**src/rtl/clock_divider2_pkg.sv**
```systemverilog
`default_nettype none
// ============================================================================
// Module      : clock_divider2_pkg
// Description : Shared defaults and a width helper for the clock_divider2
//               timing block (divided clock, servo PWM, enabled-cycle count).
// Revision    : 1.0 - initial release
// ============================================================================
package clock_divider2_pkg;

    localparam int DIV_DEF        = 10;
    localparam int PWM_PERIOD_DEF = 100;
    localparam int PWM_HIGH_DEF   = 15;
    localparam int CNT_WIDTH_DEF  = 32;

    // Bits needed to hold 0..n-1; never less than one bit so that a
    // modulus of 1 or 2 still yields a legal vector.
    function automatic int cnt_width(input longint unsigned n);
        if (n <= 64'd2) begin
            return 1;
        end
        return $clog2(n);
    endfunction

endpackage : clock_divider2_pkg
`default_nettype wire

```
**src/rtl/mod_counter.sv**
```systemverilog
`default_nettype none
// ============================================================================
// Module      : mod_counter
// Description : Enabled modulo-MOD up-counter with asynchronous reset.
//   clk   - clock (rising edge)
//   rst   - asynchronous active-high reset, clears count
//   en    - advance enable; count holds while low
//   count - current value, 0..MOD-1 (registered)
//   wrap  - high during the enabled cycle in which count returns to 0
// Revision    : 1.0 - initial release
// ============================================================================
module mod_counter #(
    parameter longint unsigned MOD = 2,
    parameter int              W   = 1
) (
    input  logic         clk,
    input  logic         rst,
    input  logic         en,
    output logic [W-1:0] count,
    output logic         wrap
);

    localparam logic [W-1:0] c_LAST = W'(MOD - 64'd1);

    if (MOD < 64'd1) begin : g_bad_mod
        $error("mod_counter: MOD must be >= 1");
    end
    if (W < 1 || W > 63 || MOD > (64'd1 << W)) begin : g_bad_width
        $error("mod_counter: W too small for MOD");
    end

    logic [W-1:0] r_count;
    logic         w_at_last;

    assign w_at_last = (r_count == c_LAST);

    always_ff @(posedge clk or posedge rst) begin
        if (rst) begin
            r_count <= '0;
        end else if (en) begin
            if (w_at_last) begin
                r_count <= '0;
            end else begin
                r_count <= r_count + W'(1);
            end
        end
    end

    assign count = r_count;
    assign wrap  = en & w_at_last;

endmodule : mod_counter
`default_nettype wire

```
**src/rtl/clock_divider2.sv**
```systemverilog
`default_nettype none
// ============================================================================
// Module      : clock_divider2
// Description : From one input clock produce a 50%-duty divided clock, a
//               fixed-width servo PWM pulse train and an enabled-cycle count.
//   in_clkt   - sole clock, all state changes on its rising edge
//   resett    - asynchronous active-high reset
//   enablet   - count enable; all state freezes while low
//   out_clkt  - divided clock (DIV enabled edges per period), registered
//   servo_pwm - high PWM_HIGH of every PWM_PERIOD enabled edges, registered
//   n_clkst   - enabled edges since reset, modulo 2^CNT_WIDTH, registered
// out_clkt is a plain flop output meant as data/enable downstream, not as
// a clock.
// Revision    : 1.0 - initial release
// ============================================================================
module clock_divider2
    import clock_divider2_pkg::*;
#(
    parameter int DIV        = DIV_DEF,
    parameter int PWM_PERIOD = PWM_PERIOD_DEF,
    parameter int PWM_HIGH   = PWM_HIGH_DEF,
    parameter int CNT_WIDTH  = CNT_WIDTH_DEF
) (
    input  logic                 in_clkt,
    input  logic                 resett,
    input  logic                 enablet,
    output logic                 out_clkt,
    output logic                 servo_pwm,
    output logic [CNT_WIDTH-1:0] n_clkst
);

    localparam int              HALF      = DIV / 2;
    localparam int              c_DIV_W   = cnt_width(64'(HALF));
    localparam int              c_PWM_W   = cnt_width(64'(PWM_PERIOD));
    localparam longint unsigned c_CNT_MOD = 64'd1 << CNT_WIDTH;
    // One extra bit so PWM_HIGH == PWM_PERIOD (a power of two) still fits.
    localparam logic [c_PWM_W:0] c_PWM_HIGH = (c_PWM_W + 1)'(PWM_HIGH);

    if (DIV < 2 || (DIV % 2) != 0) begin : g_bad_div
        $error("clock_divider2: DIV must be even and >= 2");
    end
    if (PWM_PERIOD < 1) begin : g_bad_period
        $error("clock_divider2: PWM_PERIOD must be >= 1");
    end
    if (PWM_HIGH < 0 || PWM_HIGH > PWM_PERIOD) begin : g_bad_high
        $error("clock_divider2: PWM_HIGH must be within 0..PWM_PERIOD");
    end
    if (CNT_WIDTH < 1 || CNT_WIDTH > 63) begin : g_bad_cnt_width
        $error("clock_divider2: CNT_WIDTH must be within 1..63");
    end

    logic [c_DIV_W-1:0]   w_div_cnt_unused;
    logic                 w_div_wrap;
    logic [c_PWM_W-1:0]   w_pwm_cnt;
    logic                 w_pwm_wrap_unused;
    logic                 w_cnt_wrap_unused;
    logic                 r_out_clk;
    logic                 r_servo;

    // Half-period counter: each wrap is one out_clkt edge.
    mod_counter #(
        .MOD (64'(HALF)),
        .W   (c_DIV_W)
    ) u_div_cnt (
        .clk   (in_clkt),
        .rst   (resett),
        .en    (enablet),
        .count (w_div_cnt_unused),
        .wrap  (w_div_wrap)
    );

    mod_counter #(
        .MOD (64'(PWM_PERIOD)),
        .W   (c_PWM_W)
    ) u_pwm_cnt (
        .clk   (in_clkt),
        .rst   (resett),
        .en    (enablet),
        .count (w_pwm_cnt),
        .wrap  (w_pwm_wrap_unused)
    );

    // Free-running modulo 2^CNT_WIDTH; wrap-around is silent.
    mod_counter #(
        .MOD (c_CNT_MOD),
        .W   (CNT_WIDTH)
    ) u_edge_cnt (
        .clk   (in_clkt),
        .rst   (resett),
        .en    (enablet),
        .count (n_clkst),
        .wrap  (w_cnt_wrap_unused)
    );

    always_ff @(posedge in_clkt or posedge resett) begin
        if (resett) begin
            r_out_clk <= 1'b0;
        end else if (w_div_wrap) begin
            r_out_clk <= ~r_out_clk;
        end
    end

    // Compare the pre-increment count so the pulse covers enabled edges
    // 1..PWM_HIGH of each period.
    always_ff @(posedge in_clkt or posedge resett) begin
        if (resett) begin
            r_servo <= 1'b0;
        end else if (enablet) begin
            r_servo <= ({1'b0, w_pwm_cnt} < c_PWM_HIGH);
        end
    end

    assign out_clkt  = r_out_clk;
    assign servo_pwm = r_servo;

endmodule : clock_divider2
`default_nettype wire

```
**config.mk**
```make
export PLATFORM = ihp-sg13g2
export DESIGN_NAME = clock_divider2
export DESIGN_NICKNAME = d
export VERILOG_FILES = /design/src/rtl/clock_divider2_pkg.sv /design/src/rtl/mod_counter.sv /design/src/rtl/clock_divider2.sv
export SDC_FILE = /design/constraint.sdc
export NUM_CORES = 1
export LEC_CHECK = 0
export BUFFER_PORTS_ARGS = -buffer_cell sg13g2_buf_2
export CORE_MARGIN = 20
export CORE_UTILIZATION = 45
export CTS_BUF_LIST = sg13g2_buf_2 sg13g2_buf_4 sg13g2_buf_8
export CTS_CLUSTER_SIZE = 5
export DETAILED_ROUTE_END_ITERATION = 8
export PLACE_DENSITY = 0.78
export SLEW_MARGIN = 20
export SYNTH_ARGS = -nofsm -noshare
export SYNTH_HDL_FRONTEND = slang
export SYNTH_SLANG_ARGS = --single-unit
```
**constraint.sdc**
```tcl
create_clock -name in_clkt -period 1.8 [get_ports in_clkt]
set_input_delay 0.36 -clock in_clkt [delete_from_list [all_inputs] [get_ports in_clkt]]
set_output_delay 0.36 -clock in_clkt [all_outputs]
set_load 0.01 [all_outputs]
```
==> results.ini, run 1 <==
[status]
status = finished clean

[sta]
min_period_over_period_pct = 74.2
slew_violations = 0
fmax_ghz = 0.748
final.setup.tns_ns = 0
worst_pin_slew_ns = 0.361
worst_slack_ns = 0.464
setup_viol = 0
relSlewSlack_pct = 85.6
finalHoldViolations = 0
fin_crit_ns = 1.34
fin_skew_ns = 0.00536
drv_fanout = 0
rsz0062_at_grt = no

[clock_tree]
cts_resized = 0
cts_made_buffers = 9
clock_path_buffers = 2
postCtsHoldBufs = 0
htree_levels = 3
cts.clk_slew.worst_paths_ns = 0.04
root_buffer = buf_4
clock-sinks = 44
postCtsSetupBuffers = 0
clk_latency_ns = 0.23
cts_tree = built

[die]
die_h_microns = 129
fp-row-count = 22
core_area_sq_um = 7380
initial_core_util_pct = 48.3
dieWidth_microns = 129
n_tap_cell = 0
dieArea_sq_um = 16700
pin_count = 37

[final_layout]
diodes = 0
most-common-layout-cells = 44 x dfrbpq_1, 37 x buf_2, 32 x xnor2_1, 20 x nand3_1, 14 x nand2_1
final_util_pct = 55.4
syn2layout_area_growth_pct = 14.6
mostFrequentLayoutCell = dfrbpq_1
nets = 230
design_area_sq_um = 4090
layout-drive-gt1-share_pct = 21.0

[power_and_ir_drop]
power_frac_seq_pct = 70.7
irDropWorstVdd_v = 0.00492
p_per_area_nw_per_um2 = 591
total_switching_power_uw = 487
clock_power_share_pct = 16.7
switching_share_pct = 20.1
pwr-share-comb_pct = 12.5
p_int_uw = 1930
p_leak_uw = 0.227

[synthesis]
avgSynthCellArea_sq_um = 20.7
syn_area_sq_um = 3570
yosys_most_used_dff = dfrbpq_1
ys_ff_latch = 44
syn_nets = 175
syn_inst = 172
synth_cell_type_count = 22
synth-seq-area-share_pct = 60.4
ys_warn_count = 1

[grt]
grt_pass1_vias = 1382
grt_max_degree = 9
overflow = 0
metal3_usage_pct = 7.80
use_metal4_pct = 0
top_usage_layer = Metal2
grt_pass1_wl_mm = 8.74
grt_antenna_before_repair = 0
metal2_usage_pct = 12.6
grt_usage_pct = 4.97

[setup_path]
endpoint_kind = flip-flop
crit_slowest_cell = nor4_2
crit_chain = nand4_1, nor4_2, buf_1, nand4_1, xnor2_1
critPathMaxFanout = 8
max_stage_delay_ns = 0.28
crit_path_start_kind = flip-flop
cp_common_cell = nand4_1
worst_path_dominant_cell_family = simple AND/OR/NAND/NOR gates
required_ns = 1.92
critPathBufInv = 1
arrival_ns = 1.45
setup.worst_path.class = reg -> reg

[routing]
avgViaCountPerCell = 5.83
detail_route.wl_per_cell_microns = 24.1
drcViolationCount = 0
firstDrtPassIters = 4
vias = 1334
drtAntennaViolNets = 0
routed_wl_mm = 5.51
drtIter0Drc = 45

[placed_design]
port_buffers = 36
place_ws_ns = 0.238
place_area_sq_um = 3940
gp_congestion = 0.494
place_hpwl_mm = 4.15

[min_path]
hp-class = reg -> reg

[flow_run]
max_cap_violations = 0

-- registers in the layout (all words and copies together) (netlist names) --
signal,flops
u_edge_cnt.count,32
u_pwm_cnt.count,7
u_div_cnt.count,3
out_clkt,1
servo_pwm,1
-- worst reg2reg max path: cells and delay by family, from the launching register on --
family	cells	stage delay (ns)
buffers and inverters	1	0.22
XOR/XNOR	1	0.12
flip-flops	1	0.25
AND/OR/NAND/NOR	3	0.62
-- power by group through the flow --
stage / Combinational (uW) / Clock, uW / Sequential (uW)
floorplan: 186 / 0 / 1710
global placement: 302 / 0 / 1720
detailed placement: 313 / 0 / 1730
CTS: 312 / 417 / 1710
global route: 339 / 449 / 1730
finish: 303 / 405 / 1710
-- cell type report --
type                    count  area [sq um]
clock inverters             4          21.8
repair buffers             47           408
multi-input cells         118          1340
flip-flops and latches     44          2160
fillers                   397          3290
inverters                   7          38.1
clock buffers               9           131
-- logic make-up after synthesis --
group	synth area share (%)
AO/OA/AOI/OAI	1.58
flip-flops	60.4
AND/OR/NAND/NOR	19.4
buffers and inverters	2.14
XOR/XNOR	15.5
multiplexers	1.02
-- worst paths after layout --
kind / to / depth (start not counted) / start / slack, ns
max reg2reg: u_edge_cnt.count[27] / 5 / u_edge_cnt.count[5] / 0.46
min in group asynchronous: u_edge_cnt.count[14] / 2 / resett / 0.43
max: u_edge_cnt.count[27] / 5 / u_edge_cnt.count[5] / 0.46
min: u_edge_cnt.count[31] / 1 / u_edge_cnt.count[31] / 0.28
max in group asynchronous: u_edge_cnt.count[9] / 4 / resett / 0.90
min reg2reg: u_edge_cnt.count[31] / 1 / u_edge_cnt.count[31] / 0.28
-- routing by layer --
| layer | wire length (microns) | vias up |
|---|---|---|
| Metal1 | - | 736 |
| Metal4 | 7 | 0 |
| Metal3 | 2450 | 4 |
| Metal5 | 0 | - |
| Metal2 | 3050 | 594 |
-- per-stage QoR --
stage	power, uW	cells	hold WS [ns]
6_report	2420	229	0.280
5_1_grt	2520	229	0.295
4_1_cts	2440	229	0.283
3_5_place_dp	2040	216	0.270
3_3_place_gp	2020	216	0.272
2_1_floorplan	1900	172	0.268
-- Yosys cell counts, drive strengths merged, types with 2 or more instances --
cell | count | area share, %
dfrbpq | 44 | 60
xnor2 | 32 | 13
nand3 | 20 | 5.1
nand2 | 14 | 2.8
nand4 | 12 | 3.7
inv | 7 | 1.1
xor2 | 6 | 2.4
nor2 | 5 | 1.0
nor3 | 5 | 1.3
and2 | 3 | 0.76
buf | 3 | 1.1
nor2b | 3 | 0.76
o21ai | 3 | 0.76
a21oi | 2 | 0.51
and3 | 2 | 0.71
and4 | 2 | 0.81
mux2 | 2 | 1.0
nand2b | 2 | 0.51
nand3b | 2 | 0.71
nor4 | 2 | 1.2
Power figures use the tool's default switching activity.
==> inputs of run 2 (changes only) <==
--- a/config.mk
+++ b/config.mk
@@ -11,7 +11,7 @@
 export CTS_BUF_LIST = sg13g2_buf_2 sg13g2_buf_4 sg13g2_buf_8
 export CTS_CLUSTER_SIZE = 5
 export DETAILED_ROUTE_END_ITERATION = 8
-export PLACE_DENSITY = 0.78
+export PLACE_DENSITY = 0.81
 export SLEW_MARGIN = 20
 export SYNTH_ARGS = -nofsm -noshare
 export SYNTH_HDL_FRONTEND = slang
==> constraint.sdc (replaced) <==
create_clock -name in_clkt -period 1.2 [get_ports in_clkt]
set_input_delay 0.24 -clock in_clkt [delete_from_list [all_inputs] [get_ports in_clkt]]
set_output_delay 0.24 -clock in_clkt [all_outputs]
set_load 0.01 [all_outputs]
==> results.ini, run 2 (synthesis gave the netlist of run 1 again) <==
[routing]
routed_wl_mm = 5.76
firstDrtPassIters = 4
wl_metal4_microns = 67
wirelength_metal2_mm = 3.17
drtAntennaViolNets = 0
routed-wl-metal3_mm = 2.52
drtIter0Drc = 23
detail_route.wl_per_cell_microns = 22.4
avgViaCountPerCell = 5.46
vias = 1404
drcViolationCount = 0

[flow_run]
max_cap_violations = 0

[setup_path]
required_ns = 1.31
arrival_ns = 1.25
r2r_slack_ns = 0.06
rr_startpoint = u_edge_cnt.count[22]
worstRegToRegCells = 5
crit_chain = nand4_1, nor4_2, buf_8, nand4_1, xnor2_1
critPathBufInv = 1
max_stage_delay_ns = 0.21
critPathMaxFanout = 8
endpoint_kind = flip-flop
crit_slowest_cell = dfrbpq_1
worst_path_dominant_cell_family = simple AND/OR/NAND/NOR gates
cp_common_cell = nand4_1
cp-startpoint = u_edge_cnt.count[22]
timing.rr.end = u_edge_cnt.count[27]
setup.worst_path.class = reg -> reg
crit_path_start_kind = flip-flop

[power_and_ir_drop]
p_leak_uw = 0.216
irDropWorstVdd_v = 0.0101
p_per_area_nw_per_um2 = 847

[placed_design]
gp_congestion = 0.503
place_hpwl_mm = 4.54
port_buffers = 36

[sta]
relSlewSlack_pct = 91.1
drv_fanout = 0
whs_ns = 0.257
min_period_over_period_pct = 95.0
worst_pin_slew_ns = 0.223
fin_crit_ns = 1.14
fmax_ghz = 0.877
rsz0062_at_grt = yes
setup_viol = 0
slew_violations = 0
fin_skew_ns = 0.00464
finalHoldViolations = 0

[final_layout]
layout-drive-gt1-share_pct = 23.7
mostFrequentLayoutCell = buf_2
largest_register_ff_count = 32
most-common-layout-cells = 40 x buf_2, 39 x dfrbpq_1, 32 x xnor2_1, 31 x buf_1, 20 x nand3_1
syn2layout_area_growth_pct = 21.9
diodes = 0
nets = 258
final.fill_count = 378
final_util_pct = 58.9

[die]
dieArea_sq_um = 16700
dieWidth_microns = 129
core_area_sq_um = 7380
pin_count = 37
die_h_microns = 129
n_tap_cell = 0
initial_core_util_pct = 48.3
fp-row-count = 22

[grt]
overflow = 0
grt_pass1_vias = 1482
grt_max_degree = 9
grt_pass1_wl_mm = 9.06
grt_usage_pct = 5.11
grt_antenna_before_repair = 0

[clock_tree]
postCtsHoldBufs = 0
clk_latency_ns = 0.23
htree_levels = 3
root_buffer = buf_4
cts_made_buffers = 9
clock_path_buffers = 2
clock-sinks = 44
cts.clk_slew.worst_paths_ns = 0.05
cts_tree = built

[status]
status = finished clean

[min_path]
hp-class = in -> async

run 2: changes by cell type in the layout (fill, tap and decap cells not counted), sizes merged:
cell / previous run / this run
buf: 56 / 84
run 2: worst register-to-register path: cells and delay by family, from the launching register on:
family | cells | stage delay (ns)
XOR/XNOR | 1 | 0.12
buffers and inverters | 1 | 0.13
flip-flops | 1 | 0.21
AND/OR/NAND/NOR | 3 | 0.56
run 2: timing repair:
item | 4_1_cts | 5_1_grt
resized for setup | 0 | 6
setup buffers | 0 | 7
endpoints found under the setup margin | 0 | 16
run 2: worst max path at each step:
stage	to	depth (start not counted)
after global placement	u_edge_cnt.count[10]	7
after CTS	u_edge_cnt.count[18]	5
after global routing	u_edge_cnt.count[18]	6
after floorplan	u_edge_cnt.count[26]	5
after detailed placement	u_edge_cnt.count[18]	7
final	u_edge_cnt.count[27]	5
run 2: area by class of cell:
| type | instances | area, sq um | area share (%) |
|---|---|---|---|
| inverter | 7 | 39.9 | 0.918 |
| clock inverter | 4 | 21.8 | 0.501 |
| clock buffer | 9 | 131 | 3.01 |
| timing repair buffer | 75 | 655 | 15.1 |
| sequential | 44 | 2160 | 49.8 |
| multi-input combinational | 118 | 1340 | 30.7 |
run 2: routing by layer:
metal   track usage, %  vias to the layer above  share of wire, %
Metal1               -                      796                 -
Metal3            8.18                       15                44
Metal2            12.8                      593                55
Metal4               0                        0               1.2
Metal5               0                        -                 0
run 2: per-stage QoR:
step	setup WS (ns)	setup TNS (ns)	total power (uW)	cells	cell area, sq um
after floorplan	-0.0850	-0.660	2850	172	3570
after global placement	-0.00708	-0.00708	3050	237	4110
after global routing	-0.0188	-0.0348	3830	257	4350
after CTS	0.00191	0	3680	250	4260
final	0.0598	0	3680	257	4350
after detailed placement	-0.0328	-0.0548	3080	237	4110
run 2: where the power goes:
| group | switching, uW | internal (uW) |
|---|---|---|
| logic | 266 | 285 |
| registers | 155 | 2370 |
| clock network | 319 | 285 |
==> inputs of run 3 (changes only) <==
--- a/config.mk
+++ b/config.mk
@@ -6,13 +6,13 @@
 export NUM_CORES = 1
 export LEC_CHECK = 0
 export BUFFER_PORTS_ARGS = -buffer_cell sg13g2_buf_2
+export CORE_ASPECT_RATIO = 1.75
 export CORE_MARGIN = 20
 export CORE_UTILIZATION = 45
 export CTS_BUF_LIST = sg13g2_buf_2 sg13g2_buf_4 sg13g2_buf_8
 export CTS_CLUSTER_SIZE = 5
 export DETAILED_ROUTE_END_ITERATION = 8
-export PLACE_DENSITY = 0.81
-export SLEW_MARGIN = 20
+export PLACE_DENSITY = 0.78
 export SYNTH_ARGS = -nofsm -noshare
 export SYNTH_HDL_FRONTEND = slang
 export SYNTH_SLANG_ARGS = --single-unit
==> constraint.sdc (replaced) <==
create_clock -name in_clkt -period 1.3 [get_ports in_clkt]
set_input_delay 0.26 -clock in_clkt [delete_from_list [all_inputs] [get_ports in_clkt]]
set_output_delay 0.26 -clock in_clkt [all_outputs]
set_load 0.01 [all_outputs]
==> results.ini, run 3 (synthesis gave the netlist of run 1 again) <==
[power_and_ir_drop]
p_leak_uw = 0.224
power_uw = 3420
irDropWorstVdd_v = 0.00739
p_per_area_nw_per_um2 = 796

[final_layout]
layout-drive-gt1-share_pct = 24.0
syn2layout_area_growth_pct = 20.5
diodes = 0
final.fill_count = 417
regArea_sq_um = 2160
mostFrequentLayoutCell = buf_2
most-common-layout-cells = 45 x buf_2, 43 x dfrbpq_1, 32 x xnor2_1, 21 x buf_1, 20 x nand3_1
nets = 248
multiInputGateArea_sq_um = 1340
largest_register_ff_count = 32

[clock_tree]
cts_tree = built
cts.clk_slew.worst_paths_ns = 0.05
postCtsHoldBufs = 0
htree_levels = 3
clock-sinks = 44
cts_made_buffers = 9
clock_path_buffers = 2
clk_latency_ns = 0.23
root_buffer = buf_4

[routing]
drcViolationCount = 0
wl_metal4_microns = 21
drtIter0Drc = 73
routed-wl-metal3_mm = 2.23
detail_route.wl_per_cell_microns = 23.1
wirelength_metal2_mm = 3.54
drtAntennaViolNets = 0
routed_wl_mm = 5.79
vias = 1394
avgViaCountPerCell = 5.58
firstDrtPassIters = 6

[die]
dieWidth_microns = 107
die_h_microns = 158
pin_count = 37
core_area_sq_um = 7570
initial_core_util_pct = 47.1
dieArea_sq_um = 16900
n_tap_cell = 0
fp-row-count = 30

[setup_path]
required_ns = 1.41
critPathMaxFanout = 5
arrival_ns = 1.30
endpoint_kind = flip-flop
setup.worst_path.class = reg -> reg
crit_path_start_kind = flip-flop

[sta]
rsz0062_at_grt = no
relSlewSlack_pct = 91.3
final.setup.tns_ns = 0
slew_violations = 0
worst_pin_slew_ns = 0.218
fin_crit_ns = 1.20
min_period_over_period_pct = 92.2
fin_skew_ns = 0.00827
setup_viol = 0
fmax_ghz = 0.835
finalHoldViolations = 0
drv_fanout = 0

[min_path]
hp-class = reg -> reg

[grt]
overflow = 0
grt_antenna_before_repair = 0
grt_max_degree = 9
grt_usage_pct = 5.03
grt_pass1_vias = 1395
grt_pass1_wl_mm = 8.92

[placed_design]
place_hpwl_mm = 4.48
port_buffers = 36
gp_congestion = 0.488

[flow_run]
max_cap_violations = 0

[status]
status = finished clean

[run 3: changes by cell type in the layout (fill, tap and decap cells not counted), sizes merged]
cell  change
buf       -7
[run 3: layout make-up]
| cell class | instances | share of cell area, % |
|---|---|---|
| repair buffers | 65 | 13.5 |
| multi-input cells | 118 | 31.2 |
| clock inverters | 4 | 0.507 |
| clock buffers | 12 | 3.67 |
| inverters | 7 | 0.886 |
| flip-flops and latches | 44 | 50.2 |
[run 3: layer usage]
layer / vias up / track usage, % / share of wire [%]
Metal5: - / 0 / 0
Metal3: 8 / 6.89 / 38
Metal2: 609 / 14.1 / 61
Metal1: 777 / - / -
Metal4: 0 / 0 / 0.36
[run 3: path summary, 6_finish.rpt]
check	startpoint	endpoint	slack (ns)	depth (start not counted)
max in group asynchronous	resett	u_edge_cnt.count[22]	0.61	4
min in group asynchronous	resett	u_edge_cnt.count[11]	0.39	2
worst max register to register	u_edge_cnt.count[8]	u_edge_cnt.count[22]	0.10	6
worst min register to register	u_edge_cnt.count[31]	u_edge_cnt.count[31]	0.28	1
worst max-delay path	u_edge_cnt.count[8]	u_edge_cnt.count[22]	0.10	6
worst min-delay path	u_edge_cnt.count[31]	u_edge_cnt.count[31]	0.28	1
[run 3: worst max-delay path, cell delays in order (launching register included)]
cell	delay [ns]
dfrbpq_1	0.19
nand4_1	0.22
nor4_2	0.18
buf_2	0.14
buf_2	0.10
nand4_1	0.12
xnor2_1	0.12
[run 3: power by group]
| group | total [uW] | switching, uW | internal, uW |
|---|---|---|---|
| Combinational | 459 | 216 | 243 |
| Sequential | 2350 | 168 | 2180 |
| Clock | 613 | 306 | 307 |
| Total | 3420 | 689 | 2730 |
[run 3: what timing repair did]
item | in CTS | in global routing
endpoints found under the setup margin | 0 | 7
gates resized for setup | 0 | 1
setup buffers | 0 | 2
[run 3: stage by stage]
| step | cells | instance area, sq um | hold slack, ns | setup WS [ns] | utilization (%) |
|---|---|---|---|---|---|
| after floorplan | 172 | 3570 | 0.268 | 0.00153 | - |
| after global placement | 232 | 4100 | 0.272 | 0.0456 | 54.1 |
| after global routing | 250 | 4300 | 0.302 | 0.0188 | 56.8 |
| after CTS | 248 | 4270 | 0.288 | 0.0396 | 56.5 |
| after detailed placement | 232 | 4100 | 0.276 | 0.0111 | 54.1 |
| final | 250 | 4300 | 0.283 | 0.102 | 56.8 |
